[src/rtl/core_lsu.sv]
// Load/store unit: one byte-enabled bus transaction at a time, with lane steering,
// load sign/zero extension, alignment fault detection and a bus-ack timeout.
module core_lsu #(
    parameter int WAIT_MAX = 255
) (
    input  logic        CLK,
    input  logic        RST_N,
    input  logic        REQ,
    input  logic        WE,
    input  logic [1:0]  SIZE,
    input  logic        UNS,
    input  logic [31:0] ADDR,
    input  logic [31:0] WDATA,
    output logic        BUSY,
    output logic        DONE,
    output logic [31:0] RDATA,
    output logic        MISALIGN,
    output logic        ERR,
    output logic        BUS_REQ,
    output logic        BUS_WE,
    output logic [31:0] BUS_ADDR,
    output logic [3:0]  BUS_BE,
    output logic [31:0] BUS_WDATA,
    input  logic        BUS_ACK,
    input  logic [31:0] BUS_RDATA
);
    typedef enum logic [1:0] {IDLE, ACCESS, RESP} state_t;

    // counter runs 0..WAIT_MAX-1 across the request cycles; the last value ends the wait
    localparam logic [15:0] CNT_LAST = 16'(WAIT_MAX - 1);

    state_t      state, state_n;
    logic [15:0] cnt, cnt_n;
    logic        we_q, we_n, uns_q, uns_n;
    logic [1:0]  size_q, size_n, k_q, k_n;

    logic        busy_n, done_n, mis_n, err_n, req_n, bwe_n;
    logic [31:0] rdata_n, baddr_n, bwd_n, shifted, load_val;
    logic [3:0]  bbe_n, be_in;
    logic [31:0] wd_in;
    logic        bad_align;

    always_comb begin
        bad_align = (SIZE == 2'd3) || (SIZE == 2'd1 && ADDR[0]) ||
                    (SIZE == 2'd2 && ADDR[1:0] != 2'd0);
        case (SIZE)
            2'd0:    begin be_in = 4'b0001 << ADDR[1:0]; wd_in = {4{WDATA[7:0]}};  end
            2'd1:    begin be_in = 4'b0011 << ADDR[1:0]; wd_in = {2{WDATA[15:0]}}; end
            default: begin be_in = 4'hF;                 wd_in = WDATA;            end
        endcase
    end

    // bring the addressed lane down to bit 0, then extend
    always_comb begin
        shifted = BUS_RDATA >> {k_q, 3'b000};
        case (size_q)
            2'd0:    load_val = {{24{~uns_q & shifted[7]}},  shifted[7:0]};
            2'd1:    load_val = {{16{~uns_q & shifted[15]}}, shifted[15:0]};
            default: load_val = BUS_RDATA;
        endcase
    end

    always_comb begin
        state_n = state;
        cnt_n   = cnt;
        we_n    = we_q;
        uns_n   = uns_q;
        size_n  = size_q;
        k_n     = k_q;
        busy_n  = BUSY;
        done_n  = 1'b0;
        mis_n   = 1'b0;
        err_n   = 1'b0;
        rdata_n = RDATA;
        req_n   = BUS_REQ;
        bwe_n   = BUS_WE;
        baddr_n = BUS_ADDR;
        bbe_n   = BUS_BE;
        bwd_n   = BUS_WDATA;
        case (state)
            IDLE: begin
                if (REQ) begin
                    we_n    = WE;
                    uns_n   = UNS;
                    size_n  = SIZE;
                    k_n     = ADDR[1:0];
                    baddr_n = {ADDR[31:2], 2'b00};
                    busy_n  = 1'b1;
                    if (bad_align) begin
                        state_n = RESP;
                        done_n  = 1'b1;
                        mis_n   = 1'b1;
                    end else begin
                        state_n = ACCESS;
                        cnt_n   = 16'd0;
                        req_n   = 1'b1;
                        bwe_n   = WE;
                        bbe_n   = be_in;
                        bwd_n   = wd_in;
                    end
                end
            end
            ACCESS: begin
                if (BUS_ACK || cnt == CNT_LAST) begin
                    state_n = RESP;
                    done_n  = 1'b1;
                    req_n   = 1'b0;
                    bwe_n   = 1'b0;
                    bbe_n   = 4'h0;
                    bwd_n   = 32'h0;
                    if (BUS_ACK) begin
                        if (!we_q) rdata_n = load_val;
                    end else begin
                        err_n = 1'b1;
                    end
                end else begin
                    cnt_n = cnt + 16'd1;
                end
            end
            RESP: begin
                state_n = IDLE;
                busy_n  = 1'b0;
            end
            default: begin
                state_n = IDLE;
                busy_n  = 1'b0;
            end
        endcase
    end

    always_ff @(posedge CLK) begin
        if (!RST_N) begin
            state     <= IDLE;
            cnt       <= 16'd0;
            we_q      <= 1'b0;
            uns_q     <= 1'b0;
            size_q    <= 2'd0;
            k_q       <= 2'd0;
            BUSY      <= 1'b0;
            DONE      <= 1'b0;
            MISALIGN  <= 1'b0;
            ERR       <= 1'b0;
            RDATA     <= 32'h0;
            BUS_REQ   <= 1'b0;
            BUS_WE    <= 1'b0;
            BUS_ADDR  <= 32'h0;
            BUS_BE    <= 4'h0;
            BUS_WDATA <= 32'h0;
        end else begin
            state     <= state_n;
            cnt       <= cnt_n;
            we_q      <= we_n;
            uns_q     <= uns_n;
            size_q    <= size_n;
            k_q       <= k_n;
            BUSY      <= busy_n;
            DONE      <= done_n;
            MISALIGN  <= mis_n;
            ERR       <= err_n;
            RDATA     <= rdata_n;
            BUS_REQ   <= req_n;
            BUS_WE    <= bwe_n;
            BUS_ADDR  <= baddr_n;
            BUS_BE    <= bbe_n;
            BUS_WDATA <= bwd_n;
        end
    end
endmodule

[config.mk]
export PLATFORM = ihp-sg13g2
export DESIGN_NAME = core_lsu
export DESIGN_NICKNAME = d
export VERILOG_FILES = /design/src/rtl/core_lsu.sv
export SDC_FILE = /design/constraint.sdc
export NUM_CORES = 1
export LEC_CHECK = 0
export BUFFER_PORTS_ARGS = -buffer_cell sg13g2_buf_2
export CAP_MARGIN = 40
export CORE_ASPECT_RATIO = 0.6
export CORE_MARGIN = 20
export CORE_UTILIZATION = 45
export CTS_CLUSTER_DIAMETER = 50
export DETAILED_ROUTE_END_ITERATION = 16
export HOLD_SLACK_MARGIN = 0.12
export PLACE_DENSITY = 0.74
export SLEW_MARGIN = 25
export SYNTH_ARGS = -nofsm -noshare
export SYNTH_HDL_FRONTEND = slang
export SYNTH_SLANG_ARGS = --single-unit
export TNS_END_PERCENT = 20
[constraint.sdc]
create_clock -name CLK -period 1.1 [get_ports CLK]
set_input_delay 0.055 -clock CLK [delete_from_list [all_inputs] [get_ports CLK]]
set_output_delay 0.055 -clock CLK [all_outputs]
set_load 0.02 [all_outputs]
==> summary.md, run 1 <==
| Metric | Value |
|---|---|
| Seq/Total Area, Yosys | 0.507 |
| Crit path capture type | register |
| Reg area | 6280 um2 |
| YS warnings | 1 |
| GR Overflow Total | 0 |
| FF-to-FF setup slack | -210 ps |
| Overall global routing resource usage | 0.106 |
| H-tree levels | 5 |
| RSZ-0062 raised after global routing | true |
| Tmin final | 1310 ps |
| Critical-path cell list | nand4_1 -> buf_2 -> nor4_2 -> a21oi_2 -> o21ai_1 -> buf_8 -> buf_16 -> o21ai_1 |
| Worst-Margin Slew | 229 ps |
| CP Launch Point | cnt[6] |
| Root Buffer | buf_8 |
| IO Count | 210 |
| Leakage power | 638 nW |
| Setup CP Type | register to register |
| Status | finished, violations left |
| WP depth | 8 |
| Critical path buffers and inverters | 3 |
| Top Family by Delay on Critical Path | compound AO/OA/AOI/OAI gates |
| Fraction of layout cells with a size suffix above 1 | 0.256 |
| Overall power | 0.0144 W |
| Peak VDD IR | 36.3 mV |
| Area post-placement | 15700 um2 |
| Footprint of the multi-input gates | 5100 um2 |
| Die Area | 42800 um2 |
| WP data arrival | 1550 ps |
| Critical path endpoint | BUS_WDATA[3] |
| Worst-case reg-to-reg path depth | 8 |
| CP Launch Type | register |
| Layout Nets | 1438 |
| Critical path's largest stage delay | 200 ps |
| First-pass GRT wire length | 52.2 mm |
| Worst-Skew Late Latency | 360 ps |
| Final setup violation count | 58 |
| Area grow syn2layout | 55.6% |
| Tcrit/Tclk final | 1.19 |
| Slowest CP cell | o21ai_1 |
| Vias post-DR | 7184 |
| Max cap viols | 0 |
| Maximum clock path buffer count | 3 |
| Antenna-violating nets left | 0 |
| Skew final | 8.51 ps |
| Hold Path Class | primary input to register |
| Starting Density | 0.464 |
| IO Port Bufs | 207 |
| Failing checks | max-fanout violations, negative setup slack |
| Worst-path clk slew | 30 ps |
| Pwr per Cell Area | 749 nW/um2 |
| Synthesis-stage register bit count | 128 |
| Final hold violation count | 0 |
| Top FF cell, synth | dfrbpq_1 |
| Synth top area share | 0.507 |
| FF-to-FF Start | cnt[6] |
| Fin worst setup slack | -214 ps |
| Crit-path max FO | 8 |
| Most common cell in the synthesized netlist | nand2_1 |
| Die Ht | 168 um |
| Post-synthesis average cell area | 16.1 um2 |
| Area leader, netlist | dfrbpq_1 |
| Post-DP HPWL | 24.5 mm |
| Required @ worst endpoint | 1330 ps |
| Drt pass-1 iters | 4 |
| Antenna violations before repair | 0 |
| Most used cell, CP | o21ai_1 |
| Post-route DRC | 0 |
| # diodes | 0 |
| Fin area | 19200 um2 |
| Vias in the first global route | 7325 |
| R2r endpoint | BUS_WDATA[3] |
| Max-fanout violation count | 1 |
| Routed wire length | 35.2 mm |
| 1st-iter DRT viols | 442 |
| TritonCTS Buffers | 49 |
| Fin. max-slew vios | 0 |
| Gpl congestion | 0.585 |
| Top cells by area, synth | dfrbpq_1 51%, nand2_1 7.8%, o21ai_1 7.2% |
| Core box area | 26600 um2 |
| Mapped Area | 12400 um2 |
| TAP cells | 0 |
| Clock sinks | 128 |
| Mapped Cells | 770 |
| Post-DR vias/cell | 5.39 |
| Largest net degree at the start of global routing | 17 |
| Die width | 254 um |
| Fill cells | 1162 |
| Synth unique cells | 38 |
| Wirelength per Cell | 26.4 um |
| Row count | 33 |
| Top post-synthesis cells by count | 132 x nand2_1, 128 x dfrbpq_1, 98 x o21ai_1 |
| Slew headroom | 0.909 |
| Fmax | 0.761 GHz |
| CTS tree | done |
-- registers in the layout, summed over array words and instances (netlist names) --
register,flops
BUS_ADDR,30
BUS_REQ,1
k_q,2
uns_q,1
BUS_BE,4
BUS_WDATA,32
state,2
we_q,1
ERR,1
cnt,16
MISALIGN,1
DONE,1
size_q,2
BUSY,1
BUS_WE,1
RDATA,32
-- metrics by stage --
step | hold slack, ps | setup slack [ps] | instances | utilization | TNS (ps)
2_1_floorplan | 151 | -61.3 | 898 | - | -251
3_3_place_gp | 225 | -128 | 1177 | 0.591 | -3710
3_5_place_dp | 228 | -212 | 1177 | 0.591 | -9510
4_1_cts | 171 | -147 | 1331 | 0.714 | -6000
5_1_grt | 214 | -290 | 1333 | 0.722 | -13180
6_report | 205 | -214 | 1333 | 0.722 | -8120
-- worst min path at each step --
stage | start | end | slack, ps | cells after the start
floorplan | WDATA[0] | BUS_WDATA[0] | 150 | 2
global placement | ADDR[23] | BUS_ADDR[23] | 230 | 3
detailed placement | ADDR[29] | BUS_ADDR[29] | 230 | 3
CTS | SIZE[0] | BUS_WDATA[24] | 170 | 6
global route | ADDR[4] | BUS_ADDR[4] | 210 | 4
finish | SIZE[0] | BUS_WDATA[24] | 200 | 6
-- worst register-to-register path, stage delays in order (launching register included) --
cell and delay, ps:
dfrbpq_2 180, nand4_1 100, buf_2 110, nor4_2 180
a21oi_2 110, o21ai_1 200, buf_8 150, buf_16 80
o21ai_1 80
-- area by class of cell --
class | instances | share of cell area
Clock buffer | 50 | 0.0786
Inverter | 53 | 0.0151
Multi-Input combinational cell | 519 | 0.265
Sequential cell | 128 | 0.327
Tie cell | 130 | 0.0491
Timing Repair Buffer | 453 | 0.265
-- timing repair --
action	in CTS	in global routing
pin swaps	13	9
setup buffers	2	2
endpoints found under the hold margin	111	0
gates resized for setup	16	34
hold buffers	102	0
setup endpoints to repair	95	115
-- report_power, final --
group	internal (W)	switching (W)
clock	0.00431	0.00180
combinational	0.000804	0.000824
sequential	0.00659	0.0000855
total	0.0117	0.00271
-- cell usage in the layout (no fill, tap or decap), types with 40 or more instances in the layout --
cell type	Yosys	layout
mux2_1	40	40
inv_1	52	52
nand2_1	132	132
a21oi_1	85	78
dlygate4sd3_1	0	102
nor2_1	49	49
o21ai_1	98	98
buf_8	11	57
buf_1	32	93
dfrbpq_1	128	122
tiehi	1	128
buf_2	15	227
-- routing by layer --
layer   vias to the layer above  part of all wire  track usage  wire length (um)
Metal4                        2             0.040      0.00103              1410
Metal5                        -           0.00045            0                16
Metal3                      259              0.42        0.159             14600
Metal2                     3251              0.54        0.279             19100
Metal1                     3672                 -            -                 -
-- kinds of logic after synthesis --
| group | after synthesis | share of synthesized area |
|---|---|---|
| mux | 41 | 0.0618 |
| simple gates | 274 | 0.187 |
| flops | 128 | 0.507 |
| xor+xnor | 3 | 0.00352 |
| other cells | 2 | 0.00117 |
| compound gates | 201 | 0.151 |
| buf+inv | 121 | 0.0885 |
Power figures use the tool's default switching activity.
==> inputs of run 2 (changes only) <==
--- a/config.mk
+++ b/config.mk
@@ -5,6 +5,7 @@
 export SDC_FILE = /design/constraint.sdc
 export NUM_CORES = 1
 export LEC_CHECK = 0
+export ABC_AREA = 1
 export BUFFER_PORTS_ARGS = -buffer_cell sg13g2_buf_2
 export CAP_MARGIN = 40
 export CORE_ASPECT_RATIO = 0.6
@@ -18,4 +19,4 @@
 export SYNTH_ARGS = -nofsm -noshare
 export SYNTH_HDL_FRONTEND = slang
 export SYNTH_SLANG_ARGS = --single-unit
-export TNS_END_PERCENT = 20
+export TNS_END_PERCENT = 10
==> constraint.sdc (replaced) <==
create_clock -name CLK -period 1.14 [get_ports CLK]
set_input_delay 0.057 -clock CLK [delete_from_list [all_inputs] [get_ports CLK]]
set_output_delay 0.057 -clock CLK [all_outputs]
set_load 0.02 [all_outputs]
==> run 2 against run 1 <==
Effect of this change:
- the flow finishes with violations (max-fanout violations)
- final cell count up 2.4%
- global-route usage rose by 0.14 points
- non-clock buffer count down 18
- hold slack gained 34 ps
- routed wire length shrank 1.1%
==> summary.md, run 2 <==
| Metric | Value |
|---|---|
| Starting Density | 0.474 (was 0.464) |
| Top Family by Delay on Critical Path | buffers and inverters (was compound AO/OA/AOI/OAI gates) |
| Final core occ | 0.745 (was 0.722) |
| Tcrit/Tclk final | 0.981 |
| CTS tree | done (unchanged) |
| IO Port Bufs | 207 (unchanged) |
| Fraction of layout cells with a size suffix above 1 | 0.297 (was 0.256) |
| Gr busiest metal | Metal2 (unchanged) |
| WP data arrival | 1360 ps (was 1550 ps) |
| H-tree levels | 5 (unchanged) |
| Vias post-DR | 7319 (was 7184) |
| Overall global routing resource usage | 0.108 (was 0.106) |
| Synth top area share | 0.517 (was 0.507) |
| RSZ-0062 raised after global routing | true (unchanged) |
| Synthesis-stage register bit count | 128 (unchanged) |
| Regs by FF count | BUS_WDATA (32), RDATA (32), BUS_ADDR (30) (unchanged) |
| Worst slack, placed | -73.6 ps (was -212 ps) |
| GR Overflow Total | 0 (unchanged) |
| IO Count | 210 (unchanged) |
| Post-route DRC | 0 (unchanged) |
| Die Ht | 167 um (was 168 um) |
| Seq/Total Area, Yosys | 0.517 (was 0.507) |
| Required @ worst endpoint | 1380 ps (was 1330 ps) |
| Worst-Skew Late Latency | 370 ps (was 360 ps) |
| Wirelength per Cell | 25.5 um (was 26.4 um) |
| Layout Nets | 1471 (was 1438) |
| Post-DR vias/cell | 5.36 (was 5.39) |
| YS warnings | 1 (unchanged) |
| Area post-placement | 15400 um2 (was 15700 um2) |
| Critical path's largest stage delay | 390 ps (was 200 ps) |
| Most used cell, CP | nor2_2 (was o21ai_1) |
| Final hold violation count | 0 (unchanged) |
| Maximum clock path buffer count | 3 (unchanged) |
| Fin. max-slew vios | 0 (unchanged) |
| Vias in the first global route | 7511 (was 7325) |
| Row count | 32 (was 33) |
| Overall power | 0.0140 W (was 0.0144 W) |
| Metal2 usage | 0.261 (was 0.279) |
| Max cap viols | 0 (unchanged) |
| Gpl congestion | 0.568 (was 0.585) |
| Clock sinks | 128 (unchanged) |
| Top cells by area, synth | dfrbpq_1 52%, a21oi_1 11%, o21ai_1 8.4% (was dfrbpq_1 51%, nand2_1 7.8%, o21ai_1 7.2%) |
| Die Area | 42100 um2 (was 42800 um2) |
| Largest net degree at the start of global routing | 17 (unchanged) |
| Mapped Cells | 809 (was 770) |
| GR Util Metal4 | 0.00399 (was 0.00103) |
| Hold Path Class | primary input to register (unchanged) |
| Area grow syn2layout | 57.4% (was 55.6%) |
| Most common cell in the synthesized netlist | a21oi_1 (was nand2_1) |
| # diodes | 0 (unchanged) |
| Fmax | 0.894 GHz |
| Skew final | 13.2 ps (was 8.51 ps) |
| Post-DP HPWL | 25.0 mm (was 24.5 mm) |
| Critical-path cell list | dlygate4sd3_1 -> buf_2 -> inv_1 -> nand3_1 -> nand2_1 -> nand2_2 -> nor2_2 -> buf_8 -> inv_8 -> nand2_2 -> buf_8 -> nand2b_1 -> inv_1 -> nor2_2 -> nor2_2 (was nand4_1 -> buf_2 -> nor4_2 -> a21oi_2 -> o21ai_1 -> buf_8 -> buf_16 -> o21ai_1) |
| Antenna-violating nets left | 0 (unchanged) |
| Metal3 usage | 0.173 (was 0.159) |
| Leakage power | 576 nW (was 638 nW) |
| Tmin final | 1120 ps |
| Worst-Margin Slew | 204 ps (was 229 ps) |
| Post-synthesis average cell area | 15.0 um2 (was 16.1 um2) |
| Pwr per Cell Area | 736 nW/um2 (was 749 nW/um2) |
| CP Launch Type | primary input (was register) |
| Top FF cell, synth | dfrbpq_1 (unchanged) |
| Drt pass-1 iters | 4 (unchanged) |
| Setup CP Type | primary input to register (was register to register) |
| Worst-path clk slew | 20 ps (was 30 ps) |
| First-pass GRT wire length | 52.1 mm (was 52.2 mm) |
| Die width | 252 um (was 254 um) |
| Slowest CP cell | dlygate4sd3_1 (was o21ai_1) |
| Fin worst setup slack | 21.6 ps (was -214 ps) |
| Synth unique cells | 28 (was 38) |
| Peak VDD IR | 21.3 mV (was 36.3 mV) |
| TAP cells | 0 (unchanged) |
| Antenna violations before repair | 0 (unchanged) |
| Crit-path max FO | 8 (unchanged) |
| Core box area | 25600 um2 (was 26600 um2) |
| Root Buffer | buf_8 (unchanged) |
| Fin area | 19100 um2 (was 19200 um2) |
| Commonest non-fill, non-tap cell in the layout | buf_2 (unchanged) |
| Slew headroom | 0.919 (was 0.909) |
| Top post-synthesis cells by count | 149 x a21oi_1, 128 x dfrbpq_1, 120 x nand2_1 (was 132 x nand2_1, 128 x dfrbpq_1, 98 x o21ai_1) |
| Crit path capture type | register (unchanged) |
| Max-fanout violation count | 1 (unchanged) |
| Failing checks | max-fanout violations (was max-fanout violations, negative setup slack) |
| Routed wire length | 34.8 mm (was 35.2 mm) |
| TritonCTS Buffers | 49 (unchanged) |
| Critical path buffers and inverters | 7 (was 3) |
| Mapped Area | 12100 um2 (was 12400 um2) |
| Status | finished, violations left (unchanged) |
| Final setup violation count | 0 (was 58) |
| Commonest non-fill, non-tap cells in the layout | 226 x buf_2, 137 x a21oi_1, 128 x tiehi (was 227 x buf_2, 132 x nand2_1, 128 x tiehi) |
| Area leader, netlist | dfrbpq_1 (unchanged) |
| 1st-iter DRT viols | 497 (was 442) |
run 2: per-stage QoR:
stage | instances | hold slack (ps) | TNS [ps]
2_1_floorplan | 937 | 113 | 0
3_3_place_gp | 1197 | 221 | -175
3_5_place_dp | 1197 | 226 | -2090
4_1_cts | 1352 | 209 | -31.6
5_1_grt | 1365 | 208 | -993
6_report | 1365 | 239 | 0
run 2: final cells by class:
type | instances | area [um2]
fill | 1125 | 6520
timing repair buffer | 435 | 4890
tie | 130 | 943
clock buffer | 49 | 1500
inverter | 100 | 613
multi-input combinational | 523 | 4840
sequential | 128 | 6290
run 2: metal layers:
layer,wire length (um),part of all wire
Metal2,18400,0.53
Metal3,14800,0.43
Metal4,1490,0.043
Metal5,68,0.0020
run 2: cells by family (layout without fill, tap and decap cells):
| logic type | after synthesis | after routing | share of synthesized area |
|---|---|---|---|
| AO/OA/AOI/OAI | 293 | 293 | 0.229 |
| AND/OR/NAND/NOR | 230 | 230 | 0.158 |
| buffers and inverters | 156 | 584 | 0.0943 |
| flip-flops | 128 | 128 | 0.517 |
| other | 2 | 130 | 0.00120 |
run 2: timing repair:
action	4_1_cts	5_1_grt
setup endpoints to repair	90	109
pin swaps	3	13
hold buffers	103	0
setup buffers	3	13
gates resized for setup	18	67
hold endpoints to repair	113	0
run 2: path summary, 6_finish.rpt:
kind         startpoint           end  slack (ps)  cells past startpoint
max             ADDR[0]       cnt[11]          20                     15
min            ADDR[31]  BUS_ADDR[31]         240                      4
max reg2reg      cnt[1]        cnt[8]          20                     11
min reg2reg        we_q          we_q         290                      2
run 2: worst min-delay path, stage by stage:
cell and delay, ps:
dlygate4sd3_1 360, buf_2 70, inv_1 30, a21oi_1 50
run 2: power by group:
group	total [W]	internal [W]	switching [W]
registers	0.00651	0.00640	0.000103
logic	0.00170	0.000775	0.000927
clock network	0.00584	0.00415	0.00169
total	0.0140	0.0113	0.00272
